This design was run with modified .lib files in place of the original ASAP7 PDK's. Gate delays, capacitances and power were changed (see the excerpt below), so these are not the results of the original ASAP7. The PDK's .lef, .gds and wire RC files are unchanged.

### config.mk
export PLATFORM = asap7
export DESIGN_NAME = serial_subtractor
export DESIGN_NICKNAME = d
export VERILOG_FILES = /design/src/rtl/serial_sub_pkg.sv /design/src/rtl/full_subtractor.sv /design/src/rtl/serial_subtractor.sv
export SDC_FILE = /design/constraint.sdc
export NUM_CORES = 1
export LEC_CHECK = 0
export BUFFER_PORTS_ARGS = -buffer_cell BUFx2_ASAP7_75t_R
export CORE_MARGIN = 1.2
export CORE_UTILIZATION = 50
export CORNER = TC
export CTS_CLUSTER_SIZE = 20
export DETAILED_ROUTE_END_ITERATION = 16
export PLACE_DENSITY = 0.76
export SLEW_MARGIN = 20
export SYNTH_ARGS = -nofsm -noshare
export SYNTH_HDL_FRONTEND = slang
export SYNTH_SLANG_ARGS = --single-unit
export TC_NLDM_LIB_FILES = /design/modified/asap7sc7p5t_AO_RVT_TT_nldm_211120.lib /design/modified/asap7sc7p5t_INVBUF_RVT_TT_nldm_220122.lib /design/modified/asap7sc7p5t_OA_RVT_TT_nldm_211120.lib /design/modified/asap7sc7p5t_SIMPLE_RVT_TT_nldm_211120.lib /design/modified/asap7sc7p5t_SEQ_RVT_TT_nldm_220123.lib
### constraint.sdc
# times in ps, capacitances in fF
create_clock -name clk -period 275 [get_ports clk]
set_input_delay 13.75 -clock clk [delete_from_list [all_inputs] [get_ports clk]]
set_output_delay 13.75 -clock clk [all_outputs]
set_load 1 [all_outputs]
### src/rtl/serial_sub_pkg.sv
// Shared types and constants for the bit-serial subtractor.
// Optional signed-overflow output is enabled with `define SERIAL_SUB_OVF_EN.
package serial_sub_pkg;

  localparam int DEFAULT_WIDTH = 8;

  typedef enum logic [1:0] {
    IDLE  = 2'd0,
    SHIFT = 2'd1,
    DONE  = 2'd2
  } state_t;

  // Bit counter must be able to hold the value WIDTH itself.
  function automatic int cnt_width(input int w);
    return $clog2(w + 1);
  endfunction

endpackage

### src/rtl/full_subtractor.sv
// Combinational one-bit full subtractor cell: d = a - b - bin, with borrow out.
module full_subtractor (
  output logic d,
  output logic bout,
  input  logic a,
  input  logic b,
  input  logic bin
);

  always_comb begin
    d    = a ^ b ^ bin;
    bout = (~a & b) | (~(a ^ b) & bin);
  end

endmodule

### src/rtl/serial_subtractor.sv
// Bit-serial WIDTH-bit subtractor (A - B), LSB first, one full-subtractor cell.
// Define SERIAL_SUB_OVF_EN to add the registered two's-complement overflow port ovf.
module serial_subtractor
  import serial_sub_pkg::*;
#(
  parameter int WIDTH = DEFAULT_WIDTH
) (
  input  logic             clk,
  input  logic             rst_n,
  input  logic             start,
  input  logic [WIDTH-1:0] a,
  input  logic [WIDTH-1:0] b,
  output logic             busy,
  output logic             done,
  output logic [WIDTH-1:0] diff,
  output logic             borrow_out
`ifdef SERIAL_SUB_OVF_EN
  ,
  output logic             ovf
`endif
);

  localparam int             CW   = cnt_width(WIDTH);
  localparam logic [CW-1:0]  LAST = CW'(WIDTH);

  state_t           state;
  state_t           state_nxt;
  logic [WIDTH-1:0] a_sr;
  logic [WIDTH-1:0] b_sr;
  logic             bin;
  logic [CW-1:0]    cnt;
  logic [CW-1:0]    cnt_nxt;
  logic             load;
  logic             shift_en;
  logic             last_bit;
  logic             d;
  logic             bout;

  assign cnt_nxt = cnt + CW'(1);

  full_subtractor u_bit (
    .d    (d),
    .bout (bout),
    .a    (a_sr[0]),
    .b    (b_sr[0]),
    .bin  (bin)
  );

  always_ff @(posedge clk or negedge rst_n) begin
    if (!rst_n) state <= IDLE;
    else        state <= state_nxt;
  end

  always_comb begin
    state_nxt = state;
    busy      = 1'b0;
    done      = 1'b0;
    load      = 1'b0;
    shift_en  = 1'b0;
    last_bit  = 1'b0;
    case (state)
      IDLE: begin
        if (start) begin
          load      = 1'b1;
          state_nxt = SHIFT;
        end
      end
      SHIFT: begin
        busy     = 1'b1;
        shift_en = 1'b1;
        if (cnt_nxt == LAST) begin
          last_bit  = 1'b1;
          state_nxt = DONE;
        end
      end
      DONE: begin
        done      = 1'b1;
        state_nxt = IDLE;
      end
      default: state_nxt = IDLE;
    endcase
  end

  // Result bits enter at the MSB so the first (LSB) bit lands at diff[0] after WIDTH shifts.
  always_ff @(posedge clk or negedge rst_n) begin
    if (!rst_n) begin
      a_sr       <= '0;
      b_sr       <= '0;
      bin        <= 1'b0;
      cnt        <= '0;
      diff       <= '0;
      borrow_out <= 1'b0;
    end else if (load) begin
      a_sr       <= a;
      b_sr       <= b;
      bin        <= 1'b0;
      cnt        <= '0;
      diff       <= '0;
      borrow_out <= 1'b0;
    end else if (shift_en) begin
      a_sr <= {1'b0, a_sr[WIDTH-1:1]};
      b_sr <= {1'b0, b_sr[WIDTH-1:1]};
      bin  <= bout;
      cnt  <= cnt_nxt;
      diff <= {d, diff[WIDTH-1:1]};
      if (last_bit) borrow_out <= bout;
    end
  end

`ifdef SERIAL_SUB_OVF_EN
  logic a_sign;
  logic b_sign;

  // Operand signs are captured because the shift registers consume them.
  always_ff @(posedge clk or negedge rst_n) begin
    if (!rst_n) begin
      a_sign <= 1'b0;
      b_sign <= 1'b0;
      ovf    <= 1'b0;
    end else if (load) begin
      a_sign <= a[WIDTH-1];
      b_sign <= b[WIDTH-1];
      ovf    <= 1'b0;
    end else if (last_bit) begin
      ovf <= (a_sign != b_sign) & (d != a_sign);
    end
  end
`endif

endmodule

### asap7_excerpts/config.mk
# From asap7/config.mk (excerpt)
# The design's config.mk overrides what is set with ?=.
export DONT_USE_CELLS          = *x1p*_ASAP7* *xp*_ASAP7*
export DONT_USE_CELLS          += SDF* ICG*
export IO_PLACER_H             ?= M4
export IO_PLACER_V             ?= M5
export PLACE_DENSITY ?= 0.60
export MIN_ROUTING_LAYER       ?= M2
export MIN_CLK_ROUTING_LAYER   ?= M4
export MAX_ROUTING_LAYER       ?= M7
### asap7_excerpts/tech.lef
# From asap7/lef/asap7_tech_1x_201209.lef (excerpt)
LAYER M1
  TYPE ROUTING ;
  DIRECTION VERTICAL ;
  PITCH 0.036 ;
  WIDTH 0.018 ;
END M1
LAYER M2
  TYPE ROUTING ;
  DIRECTION HORIZONTAL ;
  WIDTH 0.018 ;
  PITCH 0.045 0.036 ;
END M2
LAYER M3
  TYPE ROUTING ;
  DIRECTION VERTICAL ;
  PITCH 0.036 ;
  WIDTH 0.018 ;
END M3
LAYER M4
  TYPE ROUTING ;
  DIRECTION HORIZONTAL ;
  PITCH 0.048 ;
  WIDTH 0.024 ;
END M4
LAYER M5
  TYPE ROUTING ;
  DIRECTION VERTICAL ;
  PITCH 0.048 ;
  WIDTH 0.024 ;
END M5
LAYER M6
  TYPE ROUTING ;
  DIRECTION HORIZONTAL ;
  PITCH 0.064 ;
  WIDTH 0.032 ;
END M6
LAYER M7
  TYPE ROUTING ;
  DIRECTION VERTICAL ;
  PITCH 0.064 ;
  WIDTH 0.032 ;
  TYPE ROUTING ;
  DIRECTION VERTICAL ;
END M7
# From asap7/lef/asap7sc7p5t_28_R_1x_220121a.lef (excerpt)
SITE asap7sc7p5t
  CLASS CORE ;
  SIZE 0.054 BY 0.270 ;
END asap7sc7p5t
### asap7_excerpts/setRC.tcl
# From asap7/setRC.tcl (excerpt)
# Resistance in kohm and capacitance in fF, per um of wire. Final timing uses extracted values instead.
set_layer_rc -layer M2 -resistance 4.62311E-02 -capacitance 1.84542E-01
set_layer_rc -layer M3 -resistance 3.63251E-02 -capacitance 1.53955E-01
set_layer_rc -layer M4 -resistance 2.03083E-02 -capacitance 1.89434E-01
set_layer_rc -layer M5 -resistance 1.93005E-02 -capacitance 1.71593E-01
set_layer_rc -layer M6 -resistance 1.18619E-02 -capacitance 1.76146E-01
set_layer_rc -layer M7 -resistance 1.25311E-02 -capacitance 1.47030E-01
set_wire_rc -signal -resistance 3.23151E-02 -capacitance 1.73323E-01
set_wire_rc -clock -resistance 5.13971E-02 -capacitance 1.44549E-01
### asap7_excerpts/modified/cells.lib
/* Modified .lib (not the original ASAP7 values) */
/* An excerpt, not the whole library; the values are the modified ones that the flow read. It holds,
   for a selection of cell families, the type with the most total area after synthesis of the first
   run. Some cells of the worst setup path after synthesis of the first run are included. Some of
   that path's arcs have their delay table, with only the index points near the path's slews and
   loads. Of an arc's conditions, only those that set its delay on the path are kept. Further tables
   are examples, with their first few index points only. All files have the units and conditions of
   the first. Other cells, attributes and tables are omitted. */
/* /design/modified/asap7sc7p5t_AO_RVT_TT_nldm_211120.lib (modified) */
library (asap7sc7p5t_AO_RVT_TT_nldm_211120) {
  delay_model : table_lookup;
  capacitive_load_unit (1,ff);
  leakage_power_unit : "1pW";
  time_unit : "1ps";
  voltage_unit : "1V";
  input_threshold_pct_fall : 50;
  input_threshold_pct_rise : 50;
  nom_voltage : 0.7;
  output_threshold_pct_fall : 50;
  output_threshold_pct_rise : 50;
  slew_lower_threshold_pct_fall : 10;
  slew_lower_threshold_pct_rise : 10;
  slew_upper_threshold_pct_fall : 90;
  slew_upper_threshold_pct_rise : 90;
  lu_table_template (delay_template_7x7_x1) {
    variable_1 : input_net_transition;
    variable_2 : total_output_net_capacitance;
  }
  power_lut_template (power_template_7x7_x1) {
    variable_1 : input_transition_time;
    variable_2 : total_output_net_capacitance;
  }
  cell (AO32x1_ASAP7_75t_R) {
    area : 0.11664;
    leakage_power () {
      value : 208.159;
    }
    pin (Y) {
      direction : output;
      function : "(A1 * A2 * A3) + (B1 * B2)";
      timing () {
        related_pin : "A1";
        timing_sense : positive_unate;
        timing_type : combinational;
        cell_rise (delay_template_7x7_x1) {
          index_1 ("5, 10");
          index_2 ("0.72, 1.44, 2.88");
          values ( \
            "23.913, 27.8791, 34.8279", \
            "25.3105, 29.3346, 36.2808" \
          );
        }
      }
      internal_power () {
        related_pin : "B2";
        when : "(!A1 * !A2 * !A3 * B1)";
        rise_power (power_template_7x7_x1) {
          index_1 ("5, 10");
          index_2 ("0.72, 1.44");
          values ( \
            "0.116088, 0.120299", \
            "0.113236, 0.117398" \
          );
        }
      }
    }
    pin (A1) {
      direction : input;
      capacitance : 0.452159;
      rise_capacitance : 0.44866;
      fall_capacitance : 0.452159;
    }
    pin (A2) {
      direction : input;
      capacitance : 0.375185;
      rise_capacitance : 0.375185;
      fall_capacitance : 0.371864;
    }
    pin (A3) {
      direction : input;
      capacitance : 0.418794;
      rise_capacitance : 0.418794;
      fall_capacitance : 0.414946;
    }
    pin (B1) {
      direction : input;
      capacitance : 0.398746;
      rise_capacitance : 0.398746;
      fall_capacitance : 0.398733;
    }
    pin (B2) {
      direction : input;
      capacitance : 0.36102;
      rise_capacitance : 0.36102;
      fall_capacitance : 0.355927;
    }
  }
}
/* /design/modified/asap7sc7p5t_INVBUF_RVT_TT_nldm_220122.lib (modified) */
library (asap7sc7p5t_INVBUF_RVT_TT_nldm_211120) {
  lu_table_template (delay_template_7x7_x1) {
    variable_1 : input_net_transition;
    variable_2 : total_output_net_capacitance;
  }
  cell (BUFx2_ASAP7_75t_R) {
    area : 0.0729;
    leakage_power () {
      value : 177.354;
    }
    pin (Y) {
      direction : output;
      function : "A";
    }
    pin (A) {
      direction : input;
      capacitance : 0.443452;
      rise_capacitance : 0.443452;
      fall_capacitance : 0.443411;
    }
  }
  cell (BUFx6f_ASAP7_75t_R) {
    area : 0.1458;
    pin (Y) {
      direction : output;
      function : "A";
      timing () {
        related_pin : "A";
        timing_sense : positive_unate;
        timing_type : combinational;
        cell_fall (delay_template_7x7_x1) {
          index_1 ("10, 20, 40, 80");
          index_2 ("5.76, 11.52");
          values ( \
            "23.5247, 27.9702", \
            "27.7051, 32.1511", \
            "34.9307, 39.5312", \
            "44.9737, 49.7661" \
          );
        }
      }
    }
    pin (A) {
      direction : input;
      capacitance : 0.998382;
      rise_capacitance : 0.997403;
      fall_capacitance : 0.998382;
    }
  }
  cell (INVx1_ASAP7_75t_R) {
    area : 0.04374;
    leakage_power () {
      value : 67.018;
    }
    pin (Y) {
      direction : output;
      function : "!A";
    }
    pin (A) {
      direction : input;
      capacitance : 0.762511;
      rise_capacitance : 0.762511;
      fall_capacitance : 0.762166;
    }
  }
  cell (INVx4_ASAP7_75t_R) {
    area : 0.08748;
    pin (Y) {
      direction : output;
      function : "!A";
      timing () {
        related_pin : "A";
        timing_sense : negative_unate;
        timing_type : combinational;
        cell_fall (delay_template_7x7_x1) {
          index_1 ("20, 40, 80");
          index_2 ("2.88, 5.76, 11.52, 23.04");
          values ( \
            "14.9186, 20.1141, 28.1107, 42.6788", \
            "19.5389, 26.8037, 37.5626, 53.8848", \
            "25.4357, 35.4911, 50.4265, 72.2272" \
          );
        }
      }
    }
    pin (A) {
      direction : input;
      capacitance : 2.87383;
      rise_capacitance : 2.8734;
      fall_capacitance : 2.87383;
    }
  }
}
/* /design/modified/asap7sc7p5t_OA_RVT_TT_nldm_211120.lib (modified) */
library (asap7sc7p5t_OA_RVT_TT_nldm_211120) {
  lu_table_template (delay_template_7x7_x1) {
    variable_1 : input_net_transition;
    variable_2 : total_output_net_capacitance;
  }
  power_lut_template (power_template_7x7_x1) {
    variable_1 : input_transition_time;
    variable_2 : total_output_net_capacitance;
  }
  cell (OAI21x1_ASAP7_75t_R) {
    area : 0.11664;
    leakage_power () {
      value : 243.748;
    }
    pin (Y) {
      direction : output;
      function : "(!A1 * !A2) + (!B)";
      timing () {
        related_pin : "B";
        timing_sense : negative_unate;
        timing_type : combinational;
        when : "(!A1 * A2)";
        cell_rise (delay_template_7x7_x1) {
          index_1 ("10, 20");
          index_2 ("0.72, 1.44, 2.88");
          values ( \
            "6.99433, 8.48734, 11.1699", \
            "9.25557, 11.2944, 14.6172" \
          );
        }
      }
      internal_power () {
        related_pin : "B";
        when : "(!A1 * A2)";
        rise_power (power_template_7x7_x1) {
          index_1 ("5, 10, 20");
          index_2 ("0.72, 1.44, 2.88");
          values ( \
            "0.578027, 0.584236, 0.594211", \
            "0.56119, 0.572434, 0.576521", \
            "0.553874, 0.55716, 0.570122" \
          );
        }
      }
    }
    pin (A1) {
      direction : input;
      capacitance : 1.09015;
      rise_capacitance : 1.09015;
      fall_capacitance : 1.07511;
    }
    pin (A2) {
      direction : input;
      capacitance : 0.933447;
      rise_capacitance : 0.933447;
      fall_capacitance : 0.933374;
    }
    pin (B) {
      direction : input;
      capacitance : 1.22568;
      rise_capacitance : 1.22358;
      fall_capacitance : 1.22568;
    }
  }
}
/* /design/modified/asap7sc7p5t_SIMPLE_RVT_TT_nldm_211120.lib (modified) */
library (asap7sc7p5t_SIMPLE_RVT_TT_nldm_211120) {
  lu_table_template (delay_template_7x7_x1) {
    variable_1 : input_net_transition;
    variable_2 : total_output_net_capacitance;
  }
  cell (AND5x2_ASAP7_75t_R) {
    area : 0.2916;
    leakage_power () {
      value : 200.559;
    }
    pin (Y) {
      direction : output;
      function : "(A * B * C * D * E)";
      timing () {
        related_pin : "A";
        timing_sense : positive_unate;
        timing_type : combinational;
        cell_rise (delay_template_7x7_x1) {
          index_1 ("5, 10");
          index_2 ("5.76, 11.52, 23.04");
          values ( \
            "63.2586, 83.6099, 120.501", \
            "64.9318, 85.2728, 122.099" \
          );
        }
      }
    }
    pin (A) {
      direction : input;
      capacitance : 0.877725;
      rise_capacitance : 0.872573;
      fall_capacitance : 0.877725;
    }
    pin (B) {
      direction : input;
      capacitance : 0.835094;
      rise_capacitance : 0.835094;
      fall_capacitance : 0.805051;
    }
    pin (C) {
      direction : input;
      capacitance : 0.86048;
      rise_capacitance : 0.86048;
      fall_capacitance : 0.829858;
    }
    pin (D) {
      direction : input;
      capacitance : 0.833904;
      rise_capacitance : 0.833904;
      fall_capacitance : 0.797878;
    }
    pin (E) {
      direction : input;
      capacitance : 0.822742;
      rise_capacitance : 0.822742;
      fall_capacitance : 0.788126;
    }
  }
  cell (FAx1_ASAP7_75t_R) {
    area : 0.20412;
    leakage_power () {
      value : 224.92;
    }
    pin (CON) {
      direction : output;
      function : "(!A * !B) + (!A * !CI) + (!B * !CI)";
      timing () {
        related_pin : "A";
        timing_sense : negative_unate;
        timing_type : combinational;
        cell_rise (delay_template_7x7_x1) {
          index_1 ("5, 10");
          index_2 ("0.72, 1.44");
          values ( \
            "17.875, 23.1185", \
            "19.3639, 24.6575" \
          );
        }
      }
    }
    pin (SN) {
      direction : output;
      function : "(A * B * !CI) + (A * !B * CI) + (!A * B * CI) + (!A * !B * !CI)";
    }
    pin (A) {
      direction : input;
      capacitance : 2.15581;
      rise_capacitance : 2.15148;
      fall_capacitance : 2.15581;
    }
    pin (B) {
      direction : input;
      capacitance : 2.35612;
      rise_capacitance : 2.35511;
      fall_capacitance : 2.35612;
    }
    pin (CI) {
      direction : input;
      capacitance : 1.76346;
      rise_capacitance : 1.76091;
      fall_capacitance : 1.76346;
    }
  }
  cell (NAND2x2_ASAP7_75t_R) {
    area : 0.1458;
    leakage_power () {
      value : 197.069;
    }
    pin (Y) {
      direction : output;
      function : "(!A) + (!B)";
      timing () {
        related_pin : "A";
        timing_sense : negative_unate;
        timing_type : combinational;
        cell_rise (delay_template_7x7_x1) {
          index_1 ("20, 40");
          index_2 ("2.88, 5.76");
          values ( \
            "26.9136, 35.3317", \
            "36.4081, 46.204" \
          );
        }
      }
    }
    pin (A) {
      direction : input;
      capacitance : 1.57608;
      rise_capacitance : 1.57608;
      fall_capacitance : 1.51498;
    }
    pin (B) {
      direction : input;
      capacitance : 1.67241;
      rise_capacitance : 1.67127;
      fall_capacitance : 1.67241;
    }
  }
  cell (NOR2x1_ASAP7_75t_R) {
    area : 0.08748;
    leakage_power () {
      value : 80.4215;
    }
    pin (Y) {
      direction : output;
      function : "(!A * !B)";
      timing () {
        related_pin : "A";
        timing_sense : negative_unate;
        timing_type : combinational;
        cell_rise (delay_template_7x7_x1) {
          index_1 ("5, 10, 20");
          index_2 ("0.72, 1.44, 2.88");
          values ( \
            "14.0542, 18.3027, 26.6724", \
            "16.3311, 20.6131, 29.0264", \
            "19.9461, 24.711, 33.1693" \
          );
        }
      }
    }
    pin (A) {
      direction : input;
      capacitance : 0.89121;
      rise_capacitance : 0.857731;
      fall_capacitance : 0.89121;
    }
    pin (B) {
      direction : input;
      capacitance : 0.90529;
      rise_capacitance : 0.90529;
      fall_capacitance : 0.903092;
    }
  }
  cell (OR3x1_ASAP7_75t_R) {
    area : 0.08748;
    leakage_power () {
      value : 103.726;
    }
    pin (Y) {
      direction : output;
      function : "(A) + (B) + (C)";
      timing () {
        related_pin : "B";
        timing_sense : positive_unate;
        timing_type : combinational;
        cell_fall (delay_template_7x7_x1) {
          index_1 ("10, 20");
          index_2 ("0.72, 1.44, 2.88");
          values ( \
            "24.5707, 27.6543, 32.7608", \
            "26.6308, 29.7158, 34.8193" \
          );
        }
      }
    }
    pin (A) {
      direction : input;
      capacitance : 0.65066;
      rise_capacitance : 0.65066;
      fall_capacitance : 0.648353;
    }
    pin (B) {
      direction : input;
      capacitance : 0.608368;
      rise_capacitance : 0.595917;
      fall_capacitance : 0.608368;
    }
    pin (C) {
      direction : input;
      capacitance : 0.608683;
      rise_capacitance : 0.59507;
      fall_capacitance : 0.608683;
    }
  }
  cell (TIEHIx1_ASAP7_75t_R) {
    area : 0.04374;
    leakage_power () {
      value : 1.7449;
    }
    pin (H) {
      direction : output;
      function : "1";
    }
  }
  cell (XNOR2x2_ASAP7_75t_R) {
    area : 0.16038;
    leakage_power () {
      value : 234.172;
    }
    pin (Y) {
      direction : output;
      function : "(A * B) + (!A * !B)";
      timing () {
        related_pin : "A";
        timing_sense : positive_unate;
        timing_type : combinational;
        when : "B";
        cell_rise (delay_template_7x7_x1) {
          index_1 ("5, 10");
          index_2 ("1.44, 2.88");
          values ( \
            "25.2488, 29.5099", \
            "26.5801, 30.8406" \
          );
        }
      }
    }
    pin (A) {
      direction : input;
      capacitance : 0.865663;
      rise_capacitance : 0.86187;
      fall_capacitance : 0.865663;
    }
    pin (B) {
      direction : input;
      capacitance : 0.83691;
      rise_capacitance : 0.83691;
      fall_capacitance : 0.743835;
    }
  }
}
/* /design/modified/asap7sc7p5t_SEQ_RVT_TT_nldm_220123.lib (modified) */
library (asap7sc7p5t_SEQ_RVT_TT_nldm_220123) {
  lu_table_template (delay_template_7x7) {
    variable_1 : input_net_transition;
    variable_2 : total_output_net_capacitance;
  }
  power_lut_template (passive_power_template_7x1) {
    variable_1 : input_transition_time;
  }
  cell (DFFASRHQNx1_ASAP7_75t_R) {
    area : 0.37908;
    leakage_power () {
      value : 403.977;
    }
    pin (QN) {
      direction : output;
      function : "IQN";
      timing () {
        related_pin : "CLK";
        timing_sense : non_unate;
        timing_type : rising_edge;
        cell_rise (delay_template_7x7) {
          index_1 ("5, 10");
          index_2 ("1.44, 2.88, 5.76");
          values ( \
            "63.2493, 72.8018, 88.6017", \
            "65.1791, 74.738, 90.539" \
          );
        }
      }
    }
    pin (CLK) {
      direction : input;
      capacitance : 0.467528;
      rise_capacitance : 0.467528;
      fall_capacitance : 0.465707;
      internal_power () {
        when : "(!D * !RESETN * !SETN * !QN)";
        rise_power (passive_power_template_7x1) {
          index_1 ("5, 10, 20");
          values ( \
            "0.368479, 0.364469, 0.357735" \
          );
        }
      }
    }
    pin (D) {
      direction : input;
      capacitance : 0.567296;
      rise_capacitance : 0.567296;
      fall_capacitance : 0.564343;
    }
    pin (RESETN) {
      direction : input;
      capacitance : 0.747188;
      rise_capacitance : 0.747188;
      fall_capacitance : 0.744697;
    }
    pin (SETN) {
      direction : input;
      capacitance : 1.09024;
      rise_capacitance : 1.08801;
      fall_capacitance : 1.09024;
    }
    ff (IQN,IQNN) {
      clear : "!SETN";
      clocked_on : "CLK";
      next_state : "!D";
      preset : "!RESETN";
    }
  }
}
(results with the modified .lib)
# == Use of the excerpt's cells after synthesis of the first run ==
# synth_cell_usage
cell_type,n,total_area_um2
DFFASRHQNx1,32,12.131
AO32x1,12,1.400
OAI21x1,11,1.283
INVx1,29,1.268
OR3x1,9,0.787
NOR2x1,6,0.525
BUFx2,6,0.437
AND5x2,1,0.292
BUFx6f,2,0.292
FAx1,1,0.204
INVx4,2,0.175
XNOR2x2,1,0.160
NAND2x2,1,0.146
TIEHIx1,1,0.044
types not in the excerpt (13),33,3.674
total,147,22.818

# == Cell delays on the worst setup path before layout of the first run ==
# No wires, ideal clock.
# synth_path_start
path_type,register -> register
launch_clock_arrival_ps,0.0
# synth_path_arcs
cell_type,arc,edges,in_slew_ps,fanout,load_fF,cell_delay_ps
DFFASRHQNx1,CLK -> QN,rise -> rise,0.0,2,3.75,75.6
INVx4,A -> Y,rise -> fall,52.1,9,6.31,30.6
NAND2x2,A -> Y,fall -> rise,34.2,4,5.21,41.3
INVx4,A -> Y,rise -> fall,49.0,4,3.75,23.3
BUFx6f,A -> Y,fall -> fall,26.0,10,6.36,30.3
OR3x1,B -> Y,fall -> fall,14.5,1,1.23,27.7
OAI21x1,B -> Y,fall -> rise,13.8,1,0.57,7.5
# synth_capture
arrival_time_ps,236.2
required_time_ps,243.2
slack_ps,7.0

(results with the modified .lib)
==> flow_summary.ini, run 1 <==
[run_status]
outcome = complete, no violations

[route]
ant_nets = 0
drc = 0
vias = 1677
drt_pass1_iterations = 4
wl_per_cell_microns = 1.58
drt-initial-drc-count = 26
viasPerCell = 5.88
wl_microns = 451

[worst_setup_path]
endpoint_kind = flop
cp_num_buf_inv = 1
cp.required_ps = 314
cpMaxStageDelayCell = DFFASRHQNx1
cp_slowest_stage_delay_ps = 87
worstPathCellList = BUFx3, AND3x2, AO221x1
worstPathMaxFanout = 15
path_class = reg2reg
startpoint_type = flop
worstPathArrival_ps = 308
cp_top_family = flip-flops

[clock_network]
clock_sinks = 32
clk_path_buf_depth = 2
insertion_delay_ps = 59
cts_tree = done
h-tree-depth = 2
clockRootBuffer = BUFx2
clk_pin_slew_ps = 36
cts_buffers = 5

[pwr]
pwr-share-seq_pct = 44.7
p_comb_share_pct = 43.9
swShare_pct = 32.0
ir_worst_vdd_mv = 4.74
p_int_w = 0.000490
p_leak_nw = 27.1
power.density_nw_per_um2 = 24000
p_clk_share_pct = 11.5
switching_power_w = 0.000231

[sta]
relSlewSlack_pct = 59.5
slew_violations = 0
period_needed_ps = 269
clock_skew_ps = 6.20
whs_ps = 9.36
worst_pin_slew_ps = 130
hold_viol_final = 0
rsz0062_at_grt = true
finalSetupViolCount = 0
fmax_mhz = 3720
period_share_pct = 97.8

[die]
ios = 30
row_count = 24
start_util_pct = 52.6
fp.dieW_microns = 9.16
core_region_area_sq_um = 43.4
fp.dieArea_sq_um = 83.8
fp.dieH_microns = 9.16

[layout]
layout_common_cells = BUFx2 (59), DFFASRHQNx1 (32), TIEHIx1 (32), INVx1 (29)
area_growth_pct = 31.6
fin_area_sq_um = 30.0
n_antenna_cell = 0
final_common_cell = BUFx2
drive_gt1_share_pct = 38.8
finish.net_count = 256

[synthesis]
synth_area_sq_um = 22.8
syn_area_per_cell_sq_um = 0.155
synth-seq-cells = 32
synth_compound_area_share_pct = 21.2
yosys.area_share.simple_pct = 12.3
yosys.area_share.xor_xnor_pct = 0.703
synth_comb_area_leader = compound AO/OA/AOI/OAI gates
yosysWarnings = 1
yosysUniqueCellTypes = 27
synthCells = 147
synth_seq_area_share_pct = 53.2
synthAdderAreaFrac_pct = 0.895

[placed_design]
dp_hpwl_microns = 293
portBuffers = 29
placed_area_sq_um = 26.8
gp_congestion = 0.502

[worst_hold_path]
hold_class = in2reg

[global_routing]
grt_max_degree = 32
grt_overflow_total = 0
grt_pass1_wl_microns = 735
grt_pass1_vias = 1633
grt_usage_pct = 6.80

[flow_run]
drv_cap = 0
-- logic make-up after synthesis --
kind of cell	after synthesis
adder cells (fa/ha/maj)	1
flip-flops	32
AND/OR/NAND/NOR	26
AO/OA/AOI/OAI	44
XOR/XNOR	1
buffers and inverters	42
other	1
-- power groups by stage --
stage	logic [W]	clock network, W	registers [W]
final	0.000316	0.0000826	0.000322
after global routing	0.000333	0.0000879	0.000325
after global placement	0.000286	0	0.000327
after floorplan	0.000258	0	0.000322
after CTS	0.000309	0.0000832	0.000322
after detailed placement	0.000289	0	0.000328
-- routing by layer --
metal  GRT usage [%]  wire [microns]  vias to the layer above
M7                 0               0                        -
M6                 0               0                        0
M5              3.02              24                        0
M4              2.57              44                       23
M3              13.2             224                      109
M2              14.4             157                      910
M1                 -               -                      635
-- worst paths after layout --
check                          from       to  slack, ps  depth (start not counted)
setup / recovery           state[0]  b_sr[6]          6                          3
hold / removal                 b[0]  b_sr[0]          9                          4
setup reg to reg           state[0]  b_sr[6]          6                          3
hold reg to reg             diff[2]  diff[1]         61                          1
max in group asynchronous     rst_n  diff[3]        150                          6
min in group asynchronous     rst_n  b_sr[7]         22                          5
-- final cells by class --
| type | count | area, sq um |
|---|---|---|
| tie cells | 32 | 1.40 |
| multi-input cells | 73 | 8.28 |
| well taps | 48 | 1.40 |
| repair buffers | 61 | 4.67 |
| flip-flops and latches | 32 | 12.1 |
| fillers | 232 | 13.4 |
| inverters | 31 | 1.44 |
| clock buffers | 8 | 0.714 |
-- synth_stat cells (all sizes together) --
cell type / number / area, sq um
AND3: 4 / 0.467
AND5: 1 / 0.292
AO21: 18 / 1.75
AO221: 2 / 0.292
AO32: 12 / 1.40
BUF: 11 / 1.20
DFFASRHQN: 32 / 12.1
FA: 1 / 0.204
INV: 31 / 1.44
NAND2: 2 / 0.233
NOR2: 6 / 0.525
NOR3: 2 / 0.321
OA21: 1 / 0.102
OAI21: 11 / 1.28
OR2: 1 / 0.0875
OR3: 9 / 0.787
OR4: 1 / 0.102
TIEHI: 1 / 0.0437
XNOR2: 1 / 0.160
-- stage by stage --
step	util [%]	setup TNS, ps	total power, W	std cells	setup slack (ps)
floorplan	-	0	0.000580	178	7.04
global placement	61.9	0	0.000613	248	13.4
detailed placement	61.9	0	0.000618	248	10.4
CTS	68.3	0	0.000714	283	0.859
global route	69.2	-9.32	0.000746	285	-3.80
finish	69.2	0	0.000721	285	6.04
-- timing repair --
action	CTS	global route
setup endpoints to repair	2	15
hold buffers	24	1
setup buffers	3	0
cloned	0	1
endpoints found under the hold margin	48	7
resized for setup	1	3
pin swaps	2	0
-- state kept, by name, summed over array words and instances (netlist names) --
register,count
b_sr,8
a_sr,8
diff,8
cnt,4
bin,1
borrow_out,1
state,2
-- tightest hold or removal path: cells and delay by family --
family          cells  cell delay, ps
compound gates      2              40
buf+inv             2              38
Note: power is estimated with default switching activity, not from simulation.
==> run 2: changes to the inputs <==
- CORE_ASPECT_RATIO: not set -> 1.75
- PLACE_DENSITY: 0.76 -> 0.73
- SKIP_LAST_GASP: not set -> 1
- clock period: 275 -> 340 ps (I/O delays scaled with it)
(results with the modified .lib)
==> run 2 against run 1 <==
  * Sequential cell count stayed put
  * Global-route usage increased by 0.054 points
  * Combinational power shrank 23%
  * First-iteration DRC count grew to 2.7 times the previous value
  * Sequential share of layout area is 0.059 points higher
  * Worst setup slack gained 28 ps
  * Total power is 19% lower
  * Largest cell class unchanged
==> flow_summary.ini, run 2 (same netlist as run 1, synthesis figures left out) <==
[run_status]
outcome = complete, no violations

[placed_design]
placed_cells = 262
dp_hpwl_microns = 301
gp_congestion = 0.464
portBuffers = 29

[die]
ios = 30
start_util_pct = 52.6
fp.dieW_microns = 7.51
fp.dieH_microns = 11.3
fp.dieArea_sq_um = 85.1
row_count = 32
core_region_area_sq_um = 43.4

[clock_network]
cts_tree = done
clk_pin_slew_ps = 38
clockRootBuffer = BUFx2
cts_buffers = 5
clk_path_buf_depth = 2
h-tree-depth = 2
clock_sinks = 32
cts_resized = 0
insertion_delay_ps = 60

[worst_setup_path]
crit_path_start = state[1]
path_class = reg2out
cp.required_ps = 323
worstRegToRegCells = 5
startpoint_type = flop
worstPathArrival_ps = 289
reg2reg_from = state[0]
cpMaxStageDelayCell = DFFASRHQNx1
worstPathCellList = NAND2x2, INVx4, BUFx2
endpoint_kind = output port
worstPathMaxFanout = 13
rr_endpoint = cnt[2]
r2r_slack_ps = 36
cp_slowest_stage_delay_ps = 105

[sta]
hold_viol_final = 0
fmax_mhz = 3270
fin_setup_tns_ps = 0
rsz0062_at_grt = false
clock_skew_ps = 6.16
period_share_pct = 89.9
worst_pin_slew_ps = 100
slew_violations = 0
relSlewSlack_pct = 68.7
finalSetupViolCount = 0
period_needed_ps = 306

[route]
ant_nets = 0
wirelength_m2_microns = 144
viasPerCell = 5.64
wl_m3_microns = 249
wl_microns = 443
drt-initial-drc-count = 69
wl_per_cell_microns = 1.49
vias = 1674
drc = 0
routed-wl-m4_microns = 32
drt_pass1_iterations = 4

[layout]
finish.net_count = 252
n_antenna_cell = 0
layout_common_cells = BUFx2 (58), DFFASRHQNx1 (32), TIEHIx1 (32), INVx1 (29)
final_common_cell = BUFx2
reg_top3 = a_sr x8, b_sr x8, diff x8
area_growth_pct = 31.4
drive_gt1_share_pct = 36.9
fin_cells = 297

[worst_hold_path]
hold_class = in2async

[global_routing]
grt_max_degree = 32
grt_usage_pct = 6.85
grt_overflow_total = 0
grt_pass1_vias = 1634
grt_pass1_wl_microns = 757

[pwr]
pwr-share-seq_pct = 44.9
power.density_nw_per_um2 = 19400
ir_worst_vdd_mv = 7.24
p_leak_nw = 26.2
swShare_pct = 32.0
p_int_w = 0.000395
switching_power_w = 0.000186
p_clk_share_pct = 13.4
p_comb_share_pct = 41.8

[flow_run]
drv_cap = 0
[run 2: changes by cell type in the layout (fill, tap and decap cells not counted), sizes merged]
cell,delta
BUF,-4
AND3,-1
INV,+1
[run 2: final cells by class]
type / count / area (sq um)
tap: 64 / 1.87
sequential: 32 / 12.1
fill: 239 / 13.4
multi-input combinational: 72 / 8.00
tie: 32 / 1.40
inverter: 31 / 1.44
clock inverter: 1 / 0.0583
timing repair buffer: 58 / 4.30
clock buffer: 7 / 0.787
[run 2: per-stage QoR]
stage	hold slack [ps]	util [%]	instance area (sq um)	setup WS, ps	power (W)
global route	6.54	69.1	30.0	20.3	0.000603
floorplan	-6.70	-	24.2	72.0	0.000469
CTS	8.74	68.5	29.7	6.08	0.000576
global placement	44.9	62.5	27.1	56.7	0.000492
detailed placement	45.2	62.5	27.1	52.5	0.000497
finish	10.2	69.1	30.0	34.4	0.000581
[run 2: critical path: cells and delay by family, from the launching register on]
family | cells | cell delay (ps)
and+or+nand+nor | 1 | 46
DFF | 1 | 105
buffers and inverters | 2 | 75
[run 2: how the worst max path moves through the flow]
stage,end,depth (start not counted)
floorplan,diff[6],6
global placement,borrow_out,4
detailed placement,b_sr[6],5
CTS,busy,4
global route,busy,3
finish,busy,3
[run 2: power by group through the flow]
| stage | clock network [W] | logic (W) | registers, W |
|---|---|---|---|
| after floorplan | 0 | 0.000208 | 0.000261 |
| after global placement | 0 | 0.000228 | 0.000265 |
| after detailed placement | 0 | 0.000231 | 0.000266 |
| after CTS | 0.0000786 | 0.000237 | 0.000261 |
| after global routing | 0.0000822 | 0.000257 | 0.000263 |
| final | 0.0000776 | 0.000243 | 0.000261 |
[run 2: timing repair]
| action | in CTS | in global routing |
|---|---|---|
| hold buffers | 24 | 0 |
| setup endpoints to repair | 0 | 1 |
| setup buffers | 0 | 3 |
| endpoints found under the hold margin | 48 | 0 |
[run 2: metal layers]
metal	GRT usage [%]	part of all wire, %	vias to the layer above
M7	0	0	-
M1	-	-	625
M3	15.5	56	105
M6	0	0	0
M4	2.24	7.2	17
M2	12.6	33	927
M5	2.64	3.8	0
==> run 3: changes to the inputs <==
- ABC_AREA: not set -> 1
(results with the modified .lib)
==> run 3 against run 2 <==
  * Utilization down 4.1 points
  * Register-to-register slack gained 36 ps
  * Global-route usage fell by 0.41 points
  * Non-clock buffer count is 5 lower
  * Largest cell class unchanged
==> flow_summary.ini, run 3 <==
[run_status]
outcome = complete, no violations

[route]
drt-initial-drc-count = 26
ant_nets = 0
vias = 1658
wl_per_cell_microns = 1.37
drt_pass1_iterations = 2
viasPerCell = 5.18
wl_microns = 439
drc = 0

[layout]
drive_gt1_share_pct = 38.1
final_util_pct = 65.1
layout_common_cells = BUFx2 (55), DFFASRHQNx1 (32), TIEHIx1 (32), INVx1 (30), OAI21x1 (20)
fin_cells = 320
fin_area_sq_um = 31.6
n_antenna_cell = 0
reg_top3 = a_sr x8, b_sr x8, diff x8
finish.net_count = 271
area_growth_pct = 26.6
final_common_cell = BUFx2

[worst_setup_path]
r2r_slack_ps = 72
cpMaxStageDelayCell = DFFASRHQNx1
path_class = reg2out
worstPathArrival_ps = 310
worstRegToRegCells = 4
cp.required_ps = 323
startpoint_type = flop
rr_endpoint = a_sr[0]
reg2reg_from = state[1]
worstPathCellList = NAND2x2, INVx6, BUFx2
cp_slowest_stage_delay_ps = 104
endpoint_kind = output port
crit_path_start = state[1]
worstPathMaxFanout = 10
crit_end = busy

[clock_network]
clk_pin_slew_ps = 37
clock_sinks = 32
cts_resized = 0
h-tree-depth = 2
cts_tree = done
insertion_delay_ps = 60
cts_buffers = 5
clockRootBuffer = BUFx2
clk_path_buf_depth = 2

[sta]
whs_ps = 2.88
slew_violations = 0
hold_viol_final = 0
worst_pin_slew_ps = 137
fin_setup_tns_ps = 0
finalSetupViolCount = 0
fmax_mhz = 3060
period_share_pct = 96.1
period_needed_ps = 327
rsz0062_at_grt = false
clock_skew_ps = 5.59
relSlewSlack_pct = 57.3

[synthesis]
synth_top_area_share_pct = 48.6
synth_area_sq_um = 25.0
synth_seq_area_share_pct = 48.6
synthTopCellsByArea = DFFASRHQNx1 (49%), OAI21x1 (9.3%), OR2x2 (6.0%)
yosys-top-cells-count = DFFASRHQNx1 (32), INVx1 (30), OAI21x1 (20), OR2x2 (17)
synthCells = 168
yosysWarnings = 1
synth_top_area_cell = DFFASRHQNx1
yosysUniqueCellTypes = 24
synth-seq-cells = 32
ys_async_sr_fraction_pct = 100
ys_dominant_reg_cell = DFFASRHQNx1
yosysMostFrequentCell = DFFASRHQNx1
syn_area_per_cell_sq_um = 0.149

[die]
core_region_area_sq_um = 48.6
row_count = 34
fp.dieArea_sq_um = 91.0
start_util_pct = 51.4
ios = 30
fp.dieW_microns = 7.74
fp.dieH_microns = 11.7

[placed_design]
placed_cells = 290
placed_area_sq_um = 29.3
dp_hpwl_microns = 312
gp_congestion = 0.465
portBuffers = 29

[flow_run]
drv_cap = 0

[pwr]
p_leak_nw = 27.4
ir_worst_vdd_mv = 6.18
power.density_nw_per_um2 = 18900

[global_routing]
grt_pass1_vias = 1687
grt_usage_pct = 6.44
grt_max_degree = 25
m4_usage_pct = 1.52
m2_usage_pct = 12.7
grt.busiest_layer = M3
grt_overflow_total = 0
grt_pass1_wl_microns = 751
use_m3_pct = 14.4

[worst_hold_path]
hold_class = in2reg
## run 3: cell count changes after synthesis, sizes merged, moves of 4 or more
cell   delta
AO22     +10
AO21     -16
OR2      +16
OR3       +7
NOR2     +10
OAI21     +9
AO32     -12
AND3      -4
## run 3: how the worst min path moves through the flow
| stage | from | endpoint | slack [ps] | cells past startpoint |
|---|---|---|---|---|
| floorplan | rst_n | a_sr[0] | -7 | 0 |
| global placement | b[7] | b_sr[7] | 44 | 2 |
| detailed placement | b[7] | b_sr[7] | 44 | 2 |
| CTS | start | cnt[2] | 1 | 4 |
| global route | start | cnt[2] | 3 | 4 |
| finish | start | cnt[2] | 3 | 4 |
## run 3: area by class of cell
class                           count  area, sq um
Fill cell                         297         17.0
Sequential cell                    32         12.1
Multi-Input combinational cell     94         9.86
Timing Repair Buffer               53         3.97
Tap cell                           68         1.98
Inverter                           33         1.65
Tie cell                           32         1.40
Clock buffer                        6        0.510
Clock inverter                      2        0.117
## run 3: metrics by stage
stage | setup WS [ps] | power [W]
2_1_floorplan | 90.2 | 0.000513
3_3_place_gp | 74.9 | 0.000531
3_5_place_dp | 69.4 | 0.000533
4_1_cts | 6.46 | 0.000596
5_1_grt | 0.383 | 0.000619
6_report | 13.3 | 0.000597
## run 3: cells by family after synthesis
logic type      synth area share (%)
simple gates                    19.1
buf+inv                         11.8
compound gates                  18.2
flops                           48.6
xor+xnor                        1.28
fa+ha+maj                      0.817
other cells                    0.175
## run 3: what timing repair did
item / 4_1_cts / 5_1_grt
setup endpoints to repair: 0 / 1
endpoints found under the hold margin: 48 / 0
setup buffers: 0 / 1
hold buffers: 21 / 0
## run 3: metal layers
metal	wire length, microns	share of wire [%]
M2	164	37
M6	0	0
M4	20	4.6
M7	0	0
M5	20	4.6
M3	233	53
## run 3: critical path, delay by kind of cell, from the launching register on
kind / cells / cell delay, ps
buf+inv: 2 / 67
flops: 1 / 104
simple gates: 1 / 75
## run 3: power breakdown
part	switching (W)	internal, W	leakage [nW]
sequential	0.0000312	0.000221	7.16
combinational	0.000130	0.000153	19.4
clock	0.0000382	0.0000236	0.843
